--- config.mk ---
export PLATFORM = ihp-sg13g2
export DESIGN_NAME = trees_dma_chunked_ctrl
export DESIGN_NICKNAME = d
export VERILOG_FILES = /design/src/rtl/trees_dma_chunked_ctrl_pkg.sv /design/src/rtl/trees_dma_chunked_ctrl_len_calc.sv /design/src/rtl/trees_dma_chunked_ctrl.sv
export SDC_FILE = /design/constraint.sdc
export NUM_CORES = 1
export LEC_CHECK = 0
export BUFFER_PORTS_ARGS = -buffer_cell sg13g2_buf_4
export CAP_MARGIN = 10
export CORE_MARGIN = 25
export CORE_UTILIZATION = 45
export DETAILED_ROUTE_END_ITERATION = 10
export GPL_TIMING_DRIVEN = 1
export PLACE_DENSITY = 0.7
export SLEW_MARGIN = 5
export SYNTH_ARGS = -nofsm -noshare
export SYNTH_HDL_FRONTEND = slang
export SYNTH_SLANG_ARGS = --single-unit
export TNS_END_PERCENT = 100
--- constraint.sdc ---
create_clock -name clk -period 3.3 [get_ports clk]
set_input_delay 0 -clock clk [delete_from_list [all_inputs] [get_ports clk]]
set_output_delay 0 -clock clk [all_outputs]
set_load 0.01 [all_outputs]
--- src/rtl/trees_dma_chunked_ctrl_pkg.sv ---
// Shared types and width-derived constants for the chunked tree-ensemble DMA front-end.
package trees_dma_pkg;

  typedef enum logic [2:0] {
    S_IDLE,
    S_RD_REQ,
    S_RD_DATA,
    S_COMPUTE,
    S_WR_REQ,
    S_WR_DATA,
    S_NEXT,
    S_DONE
  } state_e;

  localparam logic [63:0] SIGNATURE_64 = 64'h524F445249474F2E;
  localparam logic [31:0] SIGNATURE_32 = 32'h4749524F;

  function automatic int unsigned fpb(input int unsigned dw);
    return dw / 32;
  endfunction

  function automatic int unsigned ppb(input int unsigned dw);
    return dw / 8;
  endfunction

  function automatic int unsigned tree_bts(input int unsigned dw, input int unsigned nt,
                                           input int unsigned nn);
    return nt * nn * 64 / dw;
  endfunction

  function automatic logic [2:0] dsize(input int unsigned dw);
    return (dw == 64) ? 3'b011 : 3'b010;
  endfunction

  function automatic logic [63:0] signature(input int unsigned dw);
    return (dw == 32) ? {32'h0, SIGNATURE_32} : SIGNATURE_64;
  endfunction

endpackage

--- src/rtl/trees_dma_chunked_ctrl_len_calc.sv ---
// Combinational chunk geometry: samples in the chunk, DMA indices/lengths, and whether more chunks follow.
module trees_dma_len_calc
  import trees_dma_pkg::*;
#(
  parameter int unsigned DMA_WIDTH        = 64,
  parameter int unsigned N_TREES          = 128,
  parameter int unsigned N_NODE_AND_LEAFS = 256,
  parameter int unsigned N_FEATURE        = 32,
  parameter int unsigned CHUNK_LEN        = 512
) (
  input  logic        load_trees_i,
  input  logic [31:0] chunk_i,
  input  logic [31:0] burst_len_i,
  input  logic [31:0] rd_offset_i,
  input  logic [31:0] wr_offset_i,
  output logic [31:0] n_samples_o,
  output logic [31:0] rd_index_o,
  output logic [31:0] rd_length_o,
  output logic [31:0] wr_index_o,
  output logic [31:0] wr_length_o,
  output logic        more_o
);

  localparam logic [31:0] CHUNK     = 32'(CHUNK_LEN);
  localparam logic [31:0] FEAT      = 32'(N_FEATURE);
  localparam logic [31:0] FPB_C     = 32'(fpb(DMA_WIDTH));
  localparam logic [31:0] PPB_C     = 32'(ppb(DMA_WIDTH));
  localparam logic [31:0] RD_STRIDE = 32'(CHUNK_LEN * N_FEATURE / fpb(DMA_WIDTH));
  localparam logic [31:0] WR_STRIDE = 32'(CHUNK_LEN / ppb(DMA_WIDTH));
  localparam logic [31:0] TREE_LEN  = 32'(tree_bts(DMA_WIDTH, N_TREES, N_NODE_AND_LEAFS));

  logic [31:0] base;
  logic [31:0] remaining;
  logic [31:0] n;

  always_comb begin
    base      = chunk_i * CHUNK;
    remaining = burst_len_i - base;
    n         = (remaining < CHUNK) ? remaining : CHUNK;
  end

  assign n_samples_o = n;
  // Tree loading is a single transfer, so it never advances by chunk.
  assign rd_index_o  = load_trees_i ? rd_offset_i : rd_offset_i + chunk_i * RD_STRIDE;
  assign rd_length_o = load_trees_i ? TREE_LEN : (n * FEAT + FPB_C - 32'd1) / FPB_C;
  assign wr_index_o  = load_trees_i ? wr_offset_i : wr_offset_i + chunk_i * WR_STRIDE;
  assign wr_length_o = load_trees_i ? 32'd1 : (n + PPB_C - 32'd1) / PPB_C;
  assign more_o      = !load_trees_i && ((base + CHUNK) < burst_len_i);

endmodule

--- src/rtl/trees_dma_chunked_ctrl.sv ---
// DMA front-end that splits an inference burst into read/compute/write chunks, or streams the model in tree-load mode.
module trees_dma_chunked_ctrl
  import trees_dma_pkg::*;
#(
  parameter int unsigned DMA_WIDTH        = 64,
  parameter int unsigned N_TREES          = 128,
  parameter int unsigned N_NODE_AND_LEAFS = 256,
  parameter int unsigned N_FEATURE        = 32,
  parameter int unsigned CHUNK_LEN        = 512
) (
  input  logic                 clk,
  input  logic                 rst,
  input  logic [31:0]          conf_info_load_trees,
  input  logic [31:0]          conf_info_burst_len,
  input  logic [31:0]          conf_info_rd_offset,
  input  logic [31:0]          conf_info_wr_offset,
  input  logic                 conf_done,
  output logic                 acc_done,
  input  logic                 dma_read_ctrl_ready,
  output logic                 dma_read_ctrl_valid,
  output logic [31:0]          dma_read_ctrl_data_index,
  output logic [31:0]          dma_read_ctrl_data_length,
  output logic [2:0]           dma_read_ctrl_data_size,
  output logic [5:0]           dma_read_ctrl_data_user,
  output logic                 dma_read_chnl_ready,
  input  logic                 dma_read_chnl_valid,
  input  logic [DMA_WIDTH-1:0] dma_read_chnl_data,
  input  logic                 dma_write_ctrl_ready,
  output logic                 dma_write_ctrl_valid,
  output logic [31:0]          dma_write_ctrl_data_index,
  output logic [31:0]          dma_write_ctrl_data_length,
  output logic [2:0]           dma_write_ctrl_data_size,
  output logic [5:0]           dma_write_ctrl_data_user,
  input  logic                 dma_write_chnl_ready,
  output logic                 dma_write_chnl_valid,
  output logic [DMA_WIDTH-1:0] dma_write_chnl_data,
  output logic                 core_load_trees,
  output logic                 core_load_features,
  output logic [31:0]          core_addr,
  output logic [DMA_WIDTH-1:0] core_wdata,
  output logic                 core_start,
  output logic [31:0]          core_n_samples,
  input  logic                 core_done,
  output logic [31:0]          core_pred_addr,
  input  logic [DMA_WIDTH-1:0] core_pred_data
);

  localparam logic [2:0]           DSIZE    = dsize(DMA_WIDTH);
  localparam logic [63:0]          SIG_FULL = signature(DMA_WIDTH);
  localparam logic [DMA_WIDTH-1:0] SIG      = SIG_FULL[DMA_WIDTH-1:0];

  state_e      state_q, state_d;
  logic        load_q, load_d;
  logic [31:0] burst_q, burst_d, rd_off_q, rd_off_d, wr_off_q, wr_off_d;
  logic [31:0] chunk_q, chunk_d, rd_ptr_q, rd_ptr_d, wr_ptr_q, wr_ptr_d;
  logic        core_start_q, core_start_d, acc_done_q, acc_done_d;

  logic [31:0] n_samples, rd_index, rd_len, wr_index, wr_len;
  logic        more, rd_beat, rd_last, wr_beat, wr_last;
  logic        unused_load_bits;

  assign unused_load_bits = ^conf_info_load_trees[31:1];

  trees_dma_len_calc #(
    .DMA_WIDTH       (DMA_WIDTH),
    .N_TREES         (N_TREES),
    .N_NODE_AND_LEAFS(N_NODE_AND_LEAFS),
    .N_FEATURE       (N_FEATURE),
    .CHUNK_LEN       (CHUNK_LEN)
  ) u_len_calc (
    .load_trees_i(load_q),
    .chunk_i     (chunk_q),
    .burst_len_i (burst_q),
    .rd_offset_i (rd_off_q),
    .wr_offset_i (wr_off_q),
    .n_samples_o (n_samples),
    .rd_index_o  (rd_index),
    .rd_length_o (rd_len),
    .wr_index_o  (wr_index),
    .wr_length_o (wr_len),
    .more_o      (more)
  );

  // Read channel ready is held for the whole of RD_DATA, so valid alone marks a beat.
  assign rd_beat = (state_q == S_RD_DATA) && dma_read_chnl_valid;
  assign rd_last = rd_beat && (rd_ptr_q == rd_len - 32'd1);
  assign wr_beat = (state_q == S_WR_DATA) && dma_write_chnl_ready;
  assign wr_last = wr_beat && (wr_ptr_q == wr_len - 32'd1);

  always_ff @(posedge clk or negedge rst) begin
    if (!rst) state_q <= S_IDLE;
    else      state_q <= state_d;
  end

  always_comb begin
    state_d = state_q;
    case (state_q)
      S_IDLE:    if (conf_done)
                   state_d = (!conf_info_load_trees[0] && conf_info_burst_len == 32'd0) ? S_DONE : S_RD_REQ;
      S_RD_REQ:  if (dma_read_ctrl_ready) state_d = S_RD_DATA;
      S_RD_DATA: if (rd_last) state_d = load_q ? S_WR_REQ : S_COMPUTE;
      S_COMPUTE: if (core_done) state_d = S_WR_REQ;
      S_WR_REQ:  if (dma_write_ctrl_ready) state_d = S_WR_DATA;
      S_WR_DATA: if (wr_last) state_d = S_NEXT;
      S_NEXT:    state_d = more ? S_RD_REQ : S_DONE;
      S_DONE:    state_d = S_IDLE;
      default:   state_d = S_IDLE;
    endcase
  end

  always_comb begin
    dma_read_ctrl_valid        = 1'b0;
    dma_read_ctrl_data_index   = '0;
    dma_read_ctrl_data_length  = '0;
    dma_read_ctrl_data_size    = '0;
    dma_read_ctrl_data_user    = '0;
    dma_read_chnl_ready        = 1'b0;
    dma_write_ctrl_valid       = 1'b0;
    dma_write_ctrl_data_index  = '0;
    dma_write_ctrl_data_length = '0;
    dma_write_ctrl_data_size   = '0;
    dma_write_ctrl_data_user   = '0;
    dma_write_chnl_valid       = 1'b0;
    dma_write_chnl_data        = '0;
    core_load_trees            = 1'b0;
    core_load_features         = 1'b0;
    case (state_q)
      S_RD_REQ: begin
        dma_read_ctrl_valid       = 1'b1;
        dma_read_ctrl_data_index  = rd_index;
        dma_read_ctrl_data_length = rd_len;
        dma_read_ctrl_data_size   = DSIZE;
      end
      S_RD_DATA: begin
        dma_read_chnl_ready = 1'b1;
        core_load_trees     = load_q && dma_read_chnl_valid;
        core_load_features  = !load_q && dma_read_chnl_valid;
      end
      S_WR_REQ: begin
        dma_write_ctrl_valid       = 1'b1;
        dma_write_ctrl_data_index  = wr_index;
        dma_write_ctrl_data_length = wr_len;
        dma_write_ctrl_data_size   = DSIZE;
      end
      S_WR_DATA: begin
        dma_write_chnl_valid = (wr_ptr_q < wr_len);
        dma_write_chnl_data  = load_q ? SIG : core_pred_data;
      end
      default: ;
    endcase
  end

  always_comb begin
    load_d       = load_q;
    burst_d      = burst_q;
    rd_off_d     = rd_off_q;
    wr_off_d     = wr_off_q;
    chunk_d      = chunk_q;
    rd_ptr_d     = rd_ptr_q;
    wr_ptr_d     = wr_ptr_q;
    core_start_d = rd_last && !load_q;
    acc_done_d   = (state_q == S_DONE);
    if (state_q == S_IDLE && conf_done) begin
      load_d   = conf_info_load_trees[0];
      burst_d  = conf_info_burst_len;
      rd_off_d = conf_info_rd_offset;
      wr_off_d = conf_info_wr_offset;
      chunk_d  = '0;
    end
    if (state_q == S_NEXT) chunk_d = chunk_q + 32'd1;
    if (rd_last)      rd_ptr_d = '0;
    else if (rd_beat) rd_ptr_d = rd_ptr_q + 32'd1;
    if (wr_last)      wr_ptr_d = '0;
    else if (wr_beat) wr_ptr_d = wr_ptr_q + 32'd1;
  end

  always_ff @(posedge clk or negedge rst) begin
    if (!rst) begin
      load_q       <= 1'b0;
      burst_q      <= '0;
      rd_off_q     <= '0;
      wr_off_q     <= '0;
      chunk_q      <= '0;
      rd_ptr_q     <= '0;
      wr_ptr_q     <= '0;
      core_start_q <= 1'b0;
      acc_done_q   <= 1'b0;
    end else begin
      load_q       <= load_d;
      burst_q      <= burst_d;
      rd_off_q     <= rd_off_d;
      wr_off_q     <= wr_off_d;
      chunk_q      <= chunk_d;
      rd_ptr_q     <= rd_ptr_d;
      wr_ptr_q     <= wr_ptr_d;
      core_start_q <= core_start_d;
      acc_done_q   <= acc_done_d;
    end
  end

  assign acc_done       = acc_done_q;
  assign core_start     = core_start_q;
  assign core_addr      = rd_ptr_q;
  assign core_wdata     = dma_read_chnl_data;
  assign core_n_samples = n_samples;
  assign core_pred_addr = wr_ptr_q;

endmodule
Yosys cells after proc, flatten, opt, wreduce, memory -nomap -nowiden --
Cells that the tools add are included.
Storage, ports and cells: output and inout bits 378, logic and storage cells 94, RAM bits 0, bits in latches 0, register bits after elaboration 198, memories kept 0, ROM bits 0, input bits 264
Cells by class: divide/modulo/power cells 0, shift operators 0, reductions and logical operators 18, muxes and demuxes 35, equality and inequality tests 15, magnitude comparators 3, add/sub/neg operators 13, bitwise operators 0, multipliers 0
Operator list (number):
- two-way mux 32 bit | 13
- two-way mux 64 bit | 2
- subtractor 32 x 1 -> 32 bit (second input constant) | 4
- adder 32 x 1 -> 32 bit (second input constant) | 3
- adder 32 bit | 2
- == test 32 bit | 2
- less-than comparator 32 bit | 2
- adder 32 x 10 -> 32 bit (second input constant) | 1
- adder 32 x 2 -> 32 bit (second input constant) | 1
- adder 32 x 4 -> 32 bit (second input constant) | 1
- logical NOT 32 bit | 1
- less-than comparator 32 x 10 -> 1 bit (second input constant) | 1
- subtractor 32 bit | 1
- two-way mux 31 bit | 1
- two-way mux 29 bit | 1
- two-way mux 3 bit | 9
- case mux 3 bit (8 select lines) | 1
- == test 3 bit (second input constant) | 4
- != test 2 bit (second input constant) | 6
- logical AND 1 bit | 10
- == test 3 x 2 -> 1 bit (second input constant) | 2
- two-way mux 1 bit | 6
- AND reduction 6 bit | 1
- nonzero test 2 bit | 3
- 4 further kinds | 6

Logic depth before layout (Yosys ltp) --
Gate-level depths: netlist of run 1.
depth after elaboration 11, gate-level depth with buffers 25, gate-level depth less buffers 17

Modules after synthesis --
Synthesis of run 1 repeated with hierarchy kept, for this count alone.
Second synthesis, totals: cell total of the unflattened synthesis 2723, area, all modules 34864.5 µm²
Modules (own cells, without submodules):
- trees_dma_chunked_ctrl | area each 25680.6 µm², instances 1, sequential area each 9699.8 µm², cells each 1751
- trees_dma_len_calc | area each 9183.9 µm², instances 1, sequential area each 0.0 µm², cells each 972

Least setup slack after synthesis of run 1 --
OpenSTA, ideal clock, no wires.
path kind reg2reg, start point reg burst_q[9], end point reg wr_ptr_q[4], in the netlist core_pred_addr[4], buffers on the path 8, required time 3.181 ns, setup slack 0.540 ns, data arrival time 2.641 ns, stages on the path, launching flop included 25, library setup time 0.119 ns, period minus slack after synthesis 2.760 ns, cell sequence dfrbpq_1 buf_8 nand2b_1 a21oi_2 o21ai_1 buf_4 nand3_1 a21oi_2 buf_8 a21o_1 buf_2 a21o_1 buf_8 nand3_1 a221oi_1 and4_1 buf_8 and3_2 buf_8 mux2_1 a21o_1 a221oi_1 buf_4 a22oi_1 a21o_1
Between the ends: cells in the longest elaborated chain, start to end 10, elaborated cells on any way between the ends 11, classes of those cells 4 x add/sub; 1 x order compare; 1 x eq/ne; 3 x mux; 2 x reduce/logical
RTL lines:
- from (decl) | line trees_dma_chunked_ctrl.sv:54 | logic [31:0] burst_q, burst_d, rd_off_q, rd_off_d, wr_off_q, wr_off_d;
- from (signal assigned) | line trees_dma_chunked_ctrl.sv:190 | burst_q <= burst_d;
- subtractor 32 bit (*) | line trees_dma_chunked_ctrl_len_calc.sv:38 | remaining = burst_len_i - base;
- less-than comparator 32 x 10 -> 1 bit | line trees_dma_chunked_ctrl_len_calc.sv:39 | n = (remaining < CHUNK) ? remaining : CHUNK;
- two-way mux 32 bit (*) | line trees_dma_chunked_ctrl_len_calc.sv:39
- adder 32 x 4 -> 32 bit (*) | line trees_dma_chunked_ctrl_len_calc.sv:47 | assign wr_length_o = load_trees_i ? 32'd1 : (n + PPB_C - 32'd1) / PPB_C;
- subtractor 32 x 1 -> 32 bit (*) | line trees_dma_chunked_ctrl_len_calc.sv:47
- two-way mux 29 bit (*) | line trees_dma_chunked_ctrl_len_calc.sv:47
- subtractor 32 x 1 -> 32 bit (*) | line trees_dma_chunked_ctrl.sv:88 | assign wr_last = wr_beat && (wr_ptr_q == wr_len - 32'd1);
- == test 32 bit (*) | line trees_dma_chunked_ctrl.sv:88
- logical AND 1 bit (*) | line trees_dma_chunked_ctrl.sv:88
- two-way mux 32 bit / nonzero test 2 bit (equally long branches)
- to (signal assigned) | line trees_dma_chunked_ctrl.sv:195 | wr_ptr_q <= wr_ptr_d;
- to (decl) | line trees_dma_chunked_ctrl.sv:55 | logic [31:0] chunk_q, chunk_d, rd_ptr_q, rd_ptr_d, wr_ptr_q, wr_ptr_d;
Mark *: on every way between the ends. The rest lies on a longest branch, timed or not. A chain may end at the register's enable or synchronous reset.

Final worst setup path of run 1 --
start point reg burst_q[9], end point out dma_write_chnl_valid
Between the ends: cells in the longest elaborated chain, start to end 8
RTL lines:
- subtractor 32 bit (*) | line trees_dma_chunked_ctrl_len_calc.sv:38
- less-than comparator 32 x 10 -> 1 bit | line trees_dma_chunked_ctrl_len_calc.sv:39
- two-way mux 32 bit (*) | line trees_dma_chunked_ctrl_len_calc.sv:39
- adder 32 x 4 -> 32 bit (*) | line trees_dma_chunked_ctrl_len_calc.sv:47
- subtractor 32 x 1 -> 32 bit (*) | line trees_dma_chunked_ctrl_len_calc.sv:47
- two-way mux 29 bit (*) | line trees_dma_chunked_ctrl_len_calc.sv:47
- less-than comparator 32 bit (*) | line trees_dma_chunked_ctrl.sv:146 | dma_write_chnl_valid = (wr_ptr_q < wr_len);
- two-way mux 1 bit (*) | line trees_dma_chunked_ctrl.sv:127 | case (state_q)
- to (decl) | line trees_dma_chunked_ctrl.sv:35 | output logic dma_write_chnl_valid,
Marked as above.

==> results of run 1 <==
[power breakdown]
part	internal (mW)	switching, mW	total, mW
Sequential	4.09	0.606	4.70
Combinational	2.17	2.50	4.67
Clock	1.44	0.752	2.19
[worst paths after layout]
kind / slack [ns] / end / cells after the start
hold reg to reg: 0.29 / core_addr[3] / 1
hold / removal: 0.000008 / core_wdata[15] / 0
setup reg to reg: 0.24 / core_pred_addr[5] / 17
min in group asynchronous: 0.19 / core_addr[28] / 2
setup / recovery: 0.19 / dma_write_chnl_valid / 19
max in group asynchronous: 1.99 / burst_q[12] / 6
[cells in the final DEF, fill, tap and decap left out, drive strengths merged, types with 33 or more instances in the layout]
master / synthesis / routed
buf: 420 / 647
nor2: 225 / 225
dfrbpq: 192 / 192
nand2: 150 / 150
xnor2: 149 / 149
o21ai: 147 / 147
a21oi: 135 / 135
inv: 113 / 113
and2: 106 / 106
mux2: 104 / 104
dlygate4sd3: 0 / 104
tielo: 1 / 82
nand3: 67 / 67
nor3: 56 / 56
nand4: 41 / 41
a221oi: 36 / 36
a21o: 36 / 36
nor4: 36 / 36
nor2b: 33 / 33
[routing by layer]
layer / vias up / routed length (um)
Metal3: 464 / 37700
Metal4: 4 / 3080
Metal5: - / 43
Metal2: 7361 / 39300
Metal1: 7957 / -
[registers in the layout (all words and copies together) (netlist names)]
register and cells:
core_addr 32, state_q 3, acc_done 1, chunk_q 26
wr_off_q 32, rd_off_q 32, burst_q 32, load_q 1
core_pred_addr 32, core_start 1
[what timing repair did]
action	CTS	global route
endpoints found under the hold margin	116	0
setup buffers	3	29
hold buffers	104	0
pin swaps	2	22
endpoints found under the setup margin	4	36
resized for setup	2	31
[layout make-up]
type                            count  area [um^2]
Multi-Input combinational cell   1468        15500
Clock buffer                       49         1500
Timing Repair Buffer              702         9010
Fill cell                        3457        27600
Inverter                          113          657
Tie cell                           82          595
Sequential cell                   192         9410
[stage by stage]
| step | total power, mW | std cells | TNS (ns) |
|---|---|---|---|
| after floorplan | 7.79 | 2275 | 0 |
| after CTS | 11.5 | 2577 | -0.000981 |
| after detailed placement | 9.15 | 2421 | 0 |
| final | 11.6 | 2606 | 0 |
| after global routing | 12.2 | 2606 | -0.164 |
| after global placement | 9.03 | 2421 | 0 |
[logic make-up (layout without fill, tap and decap cells)]
logic type	after synthesis	after routing	synth area share, %
compound gates	378	378	13.1
xor+xnor	178	178	8.84
buf+inv	533	864	15.0
flops	192	192	32.2
mux	104	104	6.46
other cells	1	82	0.0248
simple gates	808	808	24.4
==> metrics.md, run 1 <==
| Metric | Value |
|---|---|
| DRT Wirelength | `80.2 mm` |
| Outcome | `finished with violations` |
| GRT Metal3 Usage | `18.4%` |
| Reg-to-reg critical path startpoint | `burst_q[9]` |
| Buffer and inverter count on the worst path | `3` |
| Setup crit start | `burst_q[9]` |
| Main flop type after synthesis | `dfrbpq_1` |
| Critical path's top delay family | `compound AO/OA/AOI/OAI gates` |
| Min Tclk post-route | `3.11 ns` |
| Post-route DRC | `0` |
| Synth Cell Area | `29200 um^2` |
| Gr ovfl total | `0` |
| Fmax | `321 MHz` |
| Post-synth top cells | `322 x buf_1, 223 x nor2_1, 192 x dfrbpq_1` |
| First-pass GRT wire length | `118 mm` |
| Hold_sp | `dma_read_chnl_data[15]` |
| Cell Rows | `67` |
| CP max FO | `8` |
| DPL Wire Length | `65.5 mm` |
| Crit end category | `output port` |
| Cell Pwr Density | `315 nW/um^2` |
| Area grow syn2layout | `25.6%` |
| I/O pin total | `642` |
| Average vias per placed instance | `6.06` |
| Hold crit path type | `in2out` |
| Register area share after synthesis | `32.2%` |
| Initial antenna violation count | `0` |
| Dominant cell by count in the synthesized netlist | `buf_1` |
| Number of global-route vias before repair | `15800` |
| Max IR drop VDD | `8.72 mV` |
| DP Worst Slack | `0.196 ns` |
| CP peak stage delay | `0.25 ns` |
| Worst clock skew | `0.00820 ns` |
| Die area | `92900 um^2` |
| Port Buf Inserts | `400` |
| Syn Inst Count | `2194` |
| DR pass1 iterations | `5` |
| Mean Syn Cell Area | `13.3 um^2` |
| Routed Antenna Nets | `0` |
| Arr. time, crit path | `3.11 ns` |
| Tcrit/Tclk final | `94.3%` |
| Clk sinks | `192` |
| Layout Nets | `2872` |
| Layout Utilization | `57.0%` |
| Fraction of layout cells with a size suffix above 1 | `20.2%` |
| Final Hold Viols | `0` |
| Largest net degree at the start of global routing | `17` |
| Total GRT Usage | `10.9%` |
| Tightest Pin Transition | `0.681 ns` |
| Iter 0 DRT Violations | `1040` |
| Diode count | `0` |
| Synth warn | `1` |
| Max-Slew Margin vs Limit | `72.8%` |
| CTS tree | `built` |
| Synth cell types | `43` |
| Metal4 Use GR | `0.467%` |
| Drt wl/cell | `30.8 um` |
| CTS Root Cell | `buf_8` |
| Post-synth top area share | `32.2%` |
| Metal2 Usage GRT | `25.6%` |
| # Taps | `0` |
| Largest area contributor in the netlist | `dfrbpq_1` |
| Clock-pin slew on the worst setup and hold paths | `0.03 ns` |
| Core Area | `64300 um^2` |
| CTS Buf Count | `49` |
| Register bit count reported by yosys | `192` |
| Die W | `305 um` |
| Worst-Skew Late Latency | `0.38 ns` |
| Worst EP required | `3.30 ns` |
| Leak | `2020 nW` |
| Area contributors post-synth | `dfrbpq_1 32%, buf_1 8.0%, xnor2_1 7.4%, mux2_1 6.5%, nor2_1 5.5%` |
| Max clock buf depth | `3` |
| Setup WS post-layout | `0.187 ns` |
| Gpl congestion | `0.656` |
| Die Span Y | `305 um` |
| Post-DP Area | `33100 um^2` |
| Final non-filler cell area | `36700 um^2` |
| GRT Max-Usage Layer | `Metal2` |
| Critical Path Start Type | `flop` |
| Failing checks | `max-fanout violations` |
| MaxCap Viol Count | `0` |
| Hold slack | `0.00000825 ns` |
| Final setup vio count | `0` |
| H-tree levels | `5` |
| Initial core utilization | `45.4%` |
| Critical-path cell list | `nand2b_1, a21oi_2, o21ai_1, nand3_1, a21oi_2, a21o_2, a21o_1, nand3_1, a221oi_1, and4_2, buf_2, nand4_1, buf_4, a221oi_1, a21oi_1, o21ai_1, nand3_1, o21ai_1, buf_4` |
| Critical path class | `reg2out` |
| Slowest stage cell, crit path | `dfrbpq_1` |
| Vias post-DR | `15800` |
| Max-slew violations | `0` |
| Max-fanout violation count | `1` |
Power figures use the tool's default switching activity.
==> run 2, diff against run 1 <==
--- a/config.mk
+++ b/config.mk
@@ -9,8 +9,8 @@
 export CAP_MARGIN = 10
 export CORE_MARGIN = 25
-export CORE_UTILIZATION = 45
+export CORE_UTILIZATION = 32
 export DETAILED_ROUTE_END_ITERATION = 10
 export GPL_TIMING_DRIVEN = 1
-export PLACE_DENSITY = 0.7
+export PLACE_DENSITY = 0.52
 export SLEW_MARGIN = 5
 export SYNTH_ARGS = -nofsm -noshare
==> constraint.sdc (replaced) <==
create_clock -name clk -period 3.3 [get_ports clk]
set_input_delay 0 -clock clk [delete_from_list [all_inputs] [get_ports clk]]
set_output_delay 0 -clock clk [all_outputs]
set_load 0.05 [all_outputs]
==> metrics.md, run 2 (same netlist as run 1, synthesis figures left out) <==
| Metric | Value |
|---|---|
| Worst-Skew Late Latency | `0.30 ns` |
| Area grow syn2layout | `28.1%` |
| Post-DP Area | `33200 um^2` |
| DPL Wire Length | `72.3 mm` |
| DR pass1 iterations | `5` |
| Max IR drop VDD | `13.5 mV` |
| I/O pin total | `642` |
| CTS tree | `built` |
| Tcrit/Tclk final | `94.5%` |
| CP endpoint | `core_pred_addr[4]` |
| Final non-filler cell area | `37400 um^2` |
| Most frequent cells in the layout | `401 x buf_4, 220 x nor2_1, 190 x buf_1, 189 x dfrbpq_1, 149 x xnor2_1` |
| Die area | `124000 um^2` |
| Fmax | `321 MHz` |
| Routed Antenna Nets | `0` |
| Cell Rows | `79` |
| RSZ-0062 raised after global routing | `true` |
| Die W | `352 um` |
| Final setup vio count | `0` |
| MaxCap Viol Count | `0` |
| Gpl congestion | `0.620` |
| Reg-to-reg critical path startpoint | `burst_q[9]` |
| DRT Wirelength | `86.1 mm` |
| Hold slack | `0.0000365 ns` |
| Tightest Pin Transition | `0.516 ns` |
| Final Hold Viols | `0` |
| Drt wl/cell | `33.0 um` |
| Max-fanout violation count | `1` |
| Post-route DRC | `0` |
| Max clock buf depth | `3` |
| Worst clock skew | `0.00887 ns` |
| Total GRT Usage | `8.79%` |
| Failing checks | `max-fanout violations` |
| Leak | `3560 nW` |
| Min Tclk post-route | `3.12 ns` |
| Vias post-DR | `15100` |
| Initial core utilization | `32.5%` |
| Most common cell after layout, fill and taps aside | `buf_4` |
| R2R setup slack | `0.18 ns` |
| Diode count | `0` |
| # Taps | `0` |
| Cell Pwr Density | `357 nW/um^2` |
| Core Area | `90000 um^2` |
| Clk sinks | `192` |
| Layout Nets | `2878` |
| Critical path class | `reg2reg` |
| Hold Crit Depth | `0` |
| CTS Root Cell | `buf_16` |
| Arr. time, crit path | `3.30 ns` |
| FILL cells | `5600` |
| Worst EP required | `3.49 ns` |
| Gr ovfl total | `0` |
| Max-Slew Margin vs Limit | `79.4%` |
| CTS Buf Count | `49` |
| Outcome | `finished with violations` |
| Setup crit start | `burst_q[9]` |
| Port Buf Inserts | `400` |
| Average vias per placed instance | `5.78` |
| First-pass GRT wire length | `123 mm` |
| Max-slew violations | `0` |
| Hold crit path type | `in2out` |
| Clock-pin slew on the worst setup and hold paths | `0.02 ns` |
| Number of global-route vias before repair | `16000` |
| Initial antenna violation count | `0` |
| Largest net degree at the start of global routing | `17` |
| R2R Path End | `core_pred_addr[4]` |
| Fraction of layout cells with a size suffix above 1 | `20.1%` |
| Crit end category | `flop` |
| Die Span Y | `352 um` |
| Critical Path Start Type | `flop` |
| Iter 0 DRT Violations | `637` |
| Number of cells on the worst reg-to-reg path | `17` |
| H-tree levels | `5` |
| CP max FO | `7` |
## run 2: changes by cell type in the layout (fill, tap and decap cells not counted), sizes merged
cell	delta
dlygate4sd3	-2
buf	+8
## run 2: timing repair
item | CTS | global route
pin swaps | 4 | 15
resized for setup | 11 | 18
hold endpoints to repair | 107 | 0
setup endpoints to repair | 7 | 31
setup buffers | 4 | 22
hold buffers | 102 | 0
## run 2: worst min path at each step
stage                                      start             end  slack, ns
after floorplan                              rst        acc_done        0.1
after global placement     dma_read_chnl_data[0]   core_wdata[0]     0.0002
after detailed placement   dma_read_chnl_data[0]   core_wdata[0]     0.0002
after CTS                  dma_read_chnl_data[0]   core_wdata[0]     0.0002
after global routing      dma_read_chnl_data[51]  core_wdata[51]     0.0003
final                     dma_read_chnl_data[16]  core_wdata[16]    0.00004
## run 2: routing by layer
layer,track usage (%),vias to the layer above,wire [um]
Metal1,-,7974,-
Metal2,18.0,6880,38200
Metal3,17.0,229,46500
Metal4,0.229,2,1410
Metal5,0,-,3
## run 2: metrics by stage
step | setup TNS, ns | utilization [%] | power, mW | setup WS [ns] | cells
after detailed placement | 0 | 36.9 | 10.2 | 0.146 | 2435
after CTS | -0.0134 | 41.3 | 13.4 | -0.0134 | 2590
after global placement | 0 | 36.9 | 10.1 | 0.184 | 2435
final | 0 | 41.6 | 13.4 | 0.182 | 2612
after global routing | -0.00564 | 41.6 | 14.1 | -0.00292 | 2612
after floorplan | 0 | - | 8.75 | 0.540 | 2275
## run 2: area by class of cell
cell class	count	area [um^2]	share of cell area (%)
Clock buffer	49	2220	5.94
Tie cell	82	595	1.59
Inverter	113	657	1.75
Multi-Input combinational cell	1468	15500	41.4
Timing Repair Buffer	708	9060	24.2
Sequential cell	192	9410	25.1
## run 2: report_power, final
part / internal [mW] / switching [mW] / total (mW)
Sequential: 4.10 / 0.611 / 4.71
Combinational: 2.20 / 3.43 / 5.62
Clock: 2.15 / 0.871 / 3.02
## run 2: critical path, cell delays in order (launching register included)
cell and delay [ns]:
dfrbpq_1 0.25, nand2b_1 0.11, a21oi_2 0.06, o21ai_1 0.19, nand3_1 0.15, a21oi_2 0.14, a21o_1 0.18, and2_1 0.13
a21oi_1 0.09, nor4_1 0.21, and4_2 0.28, and3_2 0.25, mux2_1 0.20, a21o_1 0.13, a221oi_1 0.22, buf_1 0.20
a22oi_1 0.10, a21o_1 0.12
==> run 3, diff against run 2 <==
CORE_MARGIN = 35   (was 25)
CTS_CLUSTER_SIZE = 4   (was not set)
==> metrics.md, run 3 (same netlist as run 1, synthesis figures left out) <==
| Metric | Value |
|---|---|
| Gr ovfl total | `0` |
| Max clock buf depth | `3` |
| Final setup vio count | `0` |
| Leak | `3580 nW` |
| Most common cell after layout, fill and taps aside | `buf_4` |
| Worst EP required | `3.30 ns` |
| First-pass GRT wire length | `128 mm` |
| CTS tree | `built` |
| Initial core utilization | `32.4%` |
| Critical-path cell list | `a21o_1, a221oi_1, o21ai_1, nand4_1, nand4_1, a221oi_1, buf_2, a21oi_1, nor4_2, nor3_2, a221oi_1, nor3_2, o21ai_1, o21ai_1, xnor2_1, or3_1, a21oi_2, buf_8` |
| MaxCap Viol Count | `0` |
| Clock-pin slew on the worst setup and hold paths | `0.02 ns` |
| Tcrit/Tclk final | `92.3%` |
| Layout Nets | `2860` |
| Comb power frac | `41.8%` |
| WL Metal3 | `44.2 mm` |
| Tot Pwr | `13.3 mW` |
| Crit end category | `output port` |
| Average vias per placed instance | `5.98` |
| RSZ-0062 raised after global routing | `true` |
| Multi-input gate area | `15500 um^2` |
| FILL cells | `5626` |
| Die Span Y | `372 um` |
| I/O pin total | `642` |
| Slowest stage cell, crit path | `nand4_1` |
| Critical path class | `reg2out` |
| Switching power | `4.92 mW` |
| Cell Pwr Density | `358 nW/um^2` |
| Arr. time, crit path | `3.05 ns` |
| Post-route DRC | `0` |
| DR pass1 iterations | `4` |
| Largest net degree at the start of global routing | `17` |
| Worst clock skew | `0.00757 ns` |
| Max-slew violations | `0` |
| Inst Count DP | `2428` |
| # Taps | `0` |
| Sequential Power Share | `35.5%` |
| Min Tclk post-route | `3.05 ns` |
| Fraction of layout cells with a size suffix above 1 | `20.2%` |
| Clk pwr share | `22.8%` |
| Final Hold Viols | `0` |
| Buffer and inverter count on the worst path | `2` |
| CTS Root Cell | `buf_16` |
| CTS Buf Count | `49` |
| Port Buf Inserts | `400` |
| CP max FO | `5` |
| Number of global-route vias before repair | `16000` |
| CP peak stage delay | `0.29 ns` |
| Metal4 wire length | `1.83 mm` |
| Clk sinks | `192` |
| Max-Slew Margin vs Limit | `74.6%` |
| Register area | `9410 um^2` |
| Metal2 wire length | `44.7 mm` |
| Most frequent cells in the layout | `404 x buf_4, 223 x nor2_1, 188 x dfrbpq_1, 168 x buf_1, 149 x xnor2_1` |
| Routed Antenna Nets | `0` |
| H-tree levels | `5` |
| Tightest Pin Transition | `0.636 ns` |
| Outcome | `finished with violations` |
| Cell Rows | `79` |
| Area grow syn2layout | `27.6%` |
| Worst-Skew Late Latency | `0.31 ns` |
| Vias post-DR | `15500` |
| Die W | `372 um` |
| Critical Path Start Type | `flop` |
| Hold crit path type | `in2out` |
| Max IR drop VDD | `12.9 mV` |
| Final std cells w/o fill | `2594` |
| DPL Wire Length | `76.5 mm` |
| Core Area | `90200 um^2` |
| Iter 0 DRT Violations | `750` |
| Max-fanout violation count | `1` |
| Die area | `138000 um^2` |
| Total GRT Usage | `8.24%` |
| Gpl congestion | `0.637` |
| Pint | `8.42 mW` |
| Critical path's top delay family | `compound AO/OA/AOI/OAI gates` |
| Drt wl/cell | `35.0 um` |
| Fmax | `328 MHz` |
| Failing checks | `max-fanout violations` |
| DRT Wirelength | `90.7 mm` |
| Initial antenna violation count | `0` |
| Sw frac | `36.9%` |
| Diode count | `0` |
[run 3: layout make-up]
| type | instances | area share, % |
|---|---|---|
| Multi-Input combinational cell | 1468 | 41.5 |
| Sequential cell | 192 | 25.3 |
| Timing Repair Buffer | 690 | 23.9 |
| Clock buffer | 49 | 5.96 |
| Inverter | 113 | 1.77 |
| Tie cell | 82 | 1.60 |
[run 3: per-layer routing]
| layer | GRT usage (%) | vias up | part of all wire, % |
|---|---|---|---|
| Metal4 | 0.266 | 2 | 2.0 |
| Metal3 | 14.4 | 306 | 49 |
| Metal1 | - | 7945 | - |
| Metal5 | 0 | - | 0.037 |
| Metal2 | 18.7 | 7255 | 49 |
[run 3: worst paths after layout]
path                                            endpoint  cells after the start                    from  slack (ns)
max reg2reg                            core_pred_addr[4]                     18              chunk_q[0]        0.34
min in group asynchronous                   core_addr[0]                      2                     rst        0.30
min                                       core_wdata[19]                      0  dma_read_chnl_data[19]     0.00004
max in group asynchronous                    rd_off_q[7]                      6                     rst        2.05
min reg2reg                                 core_addr[3]                      1            core_addr[3]        0.30
max                        dma_write_ctrl_data_index[31]                     18             wr_off_q[6]        0.25
[run 3: per-stage QoR]
stage               cell area [um^2]  setup slack (ns)  util (%)  hold slack, ns  setup TNS [ns]
global placement               33200             0.226      36.8        0.000199               0
detailed placement             33200             0.171      36.8        0.000199               0
floorplan                      29800             0.540         -          0.0970               0
CTS                            37100           0.00728      41.2        0.000199               0
global route                   37300           -0.0662      41.3        0.000319          -0.102
finish                         37300             0.255      41.3       0.0000409               0
[run 3: power by group through the flow]
stage          clock (mW)  combinational, mW  sequential [mW]
3_5_place_dp            0               5.45             4.77
5_1_grt              3.18               6.06             4.84
3_3_place_gp            0               5.41             4.75
2_1_floorplan           0               4.39             4.36
6_report             3.04               5.57             4.73
4_1_cts              3.08               5.56             4.75
[run 3: timing repair]
action | 4_1_cts | 5_1_grt
resized for setup | 0 | 20
setup buffers | 3 | 11
hold buffers | 103 | 0
setup endpoints to repair | 3 | 37
pin swaps | 2 | 12
hold endpoints to repair | 108 | 0
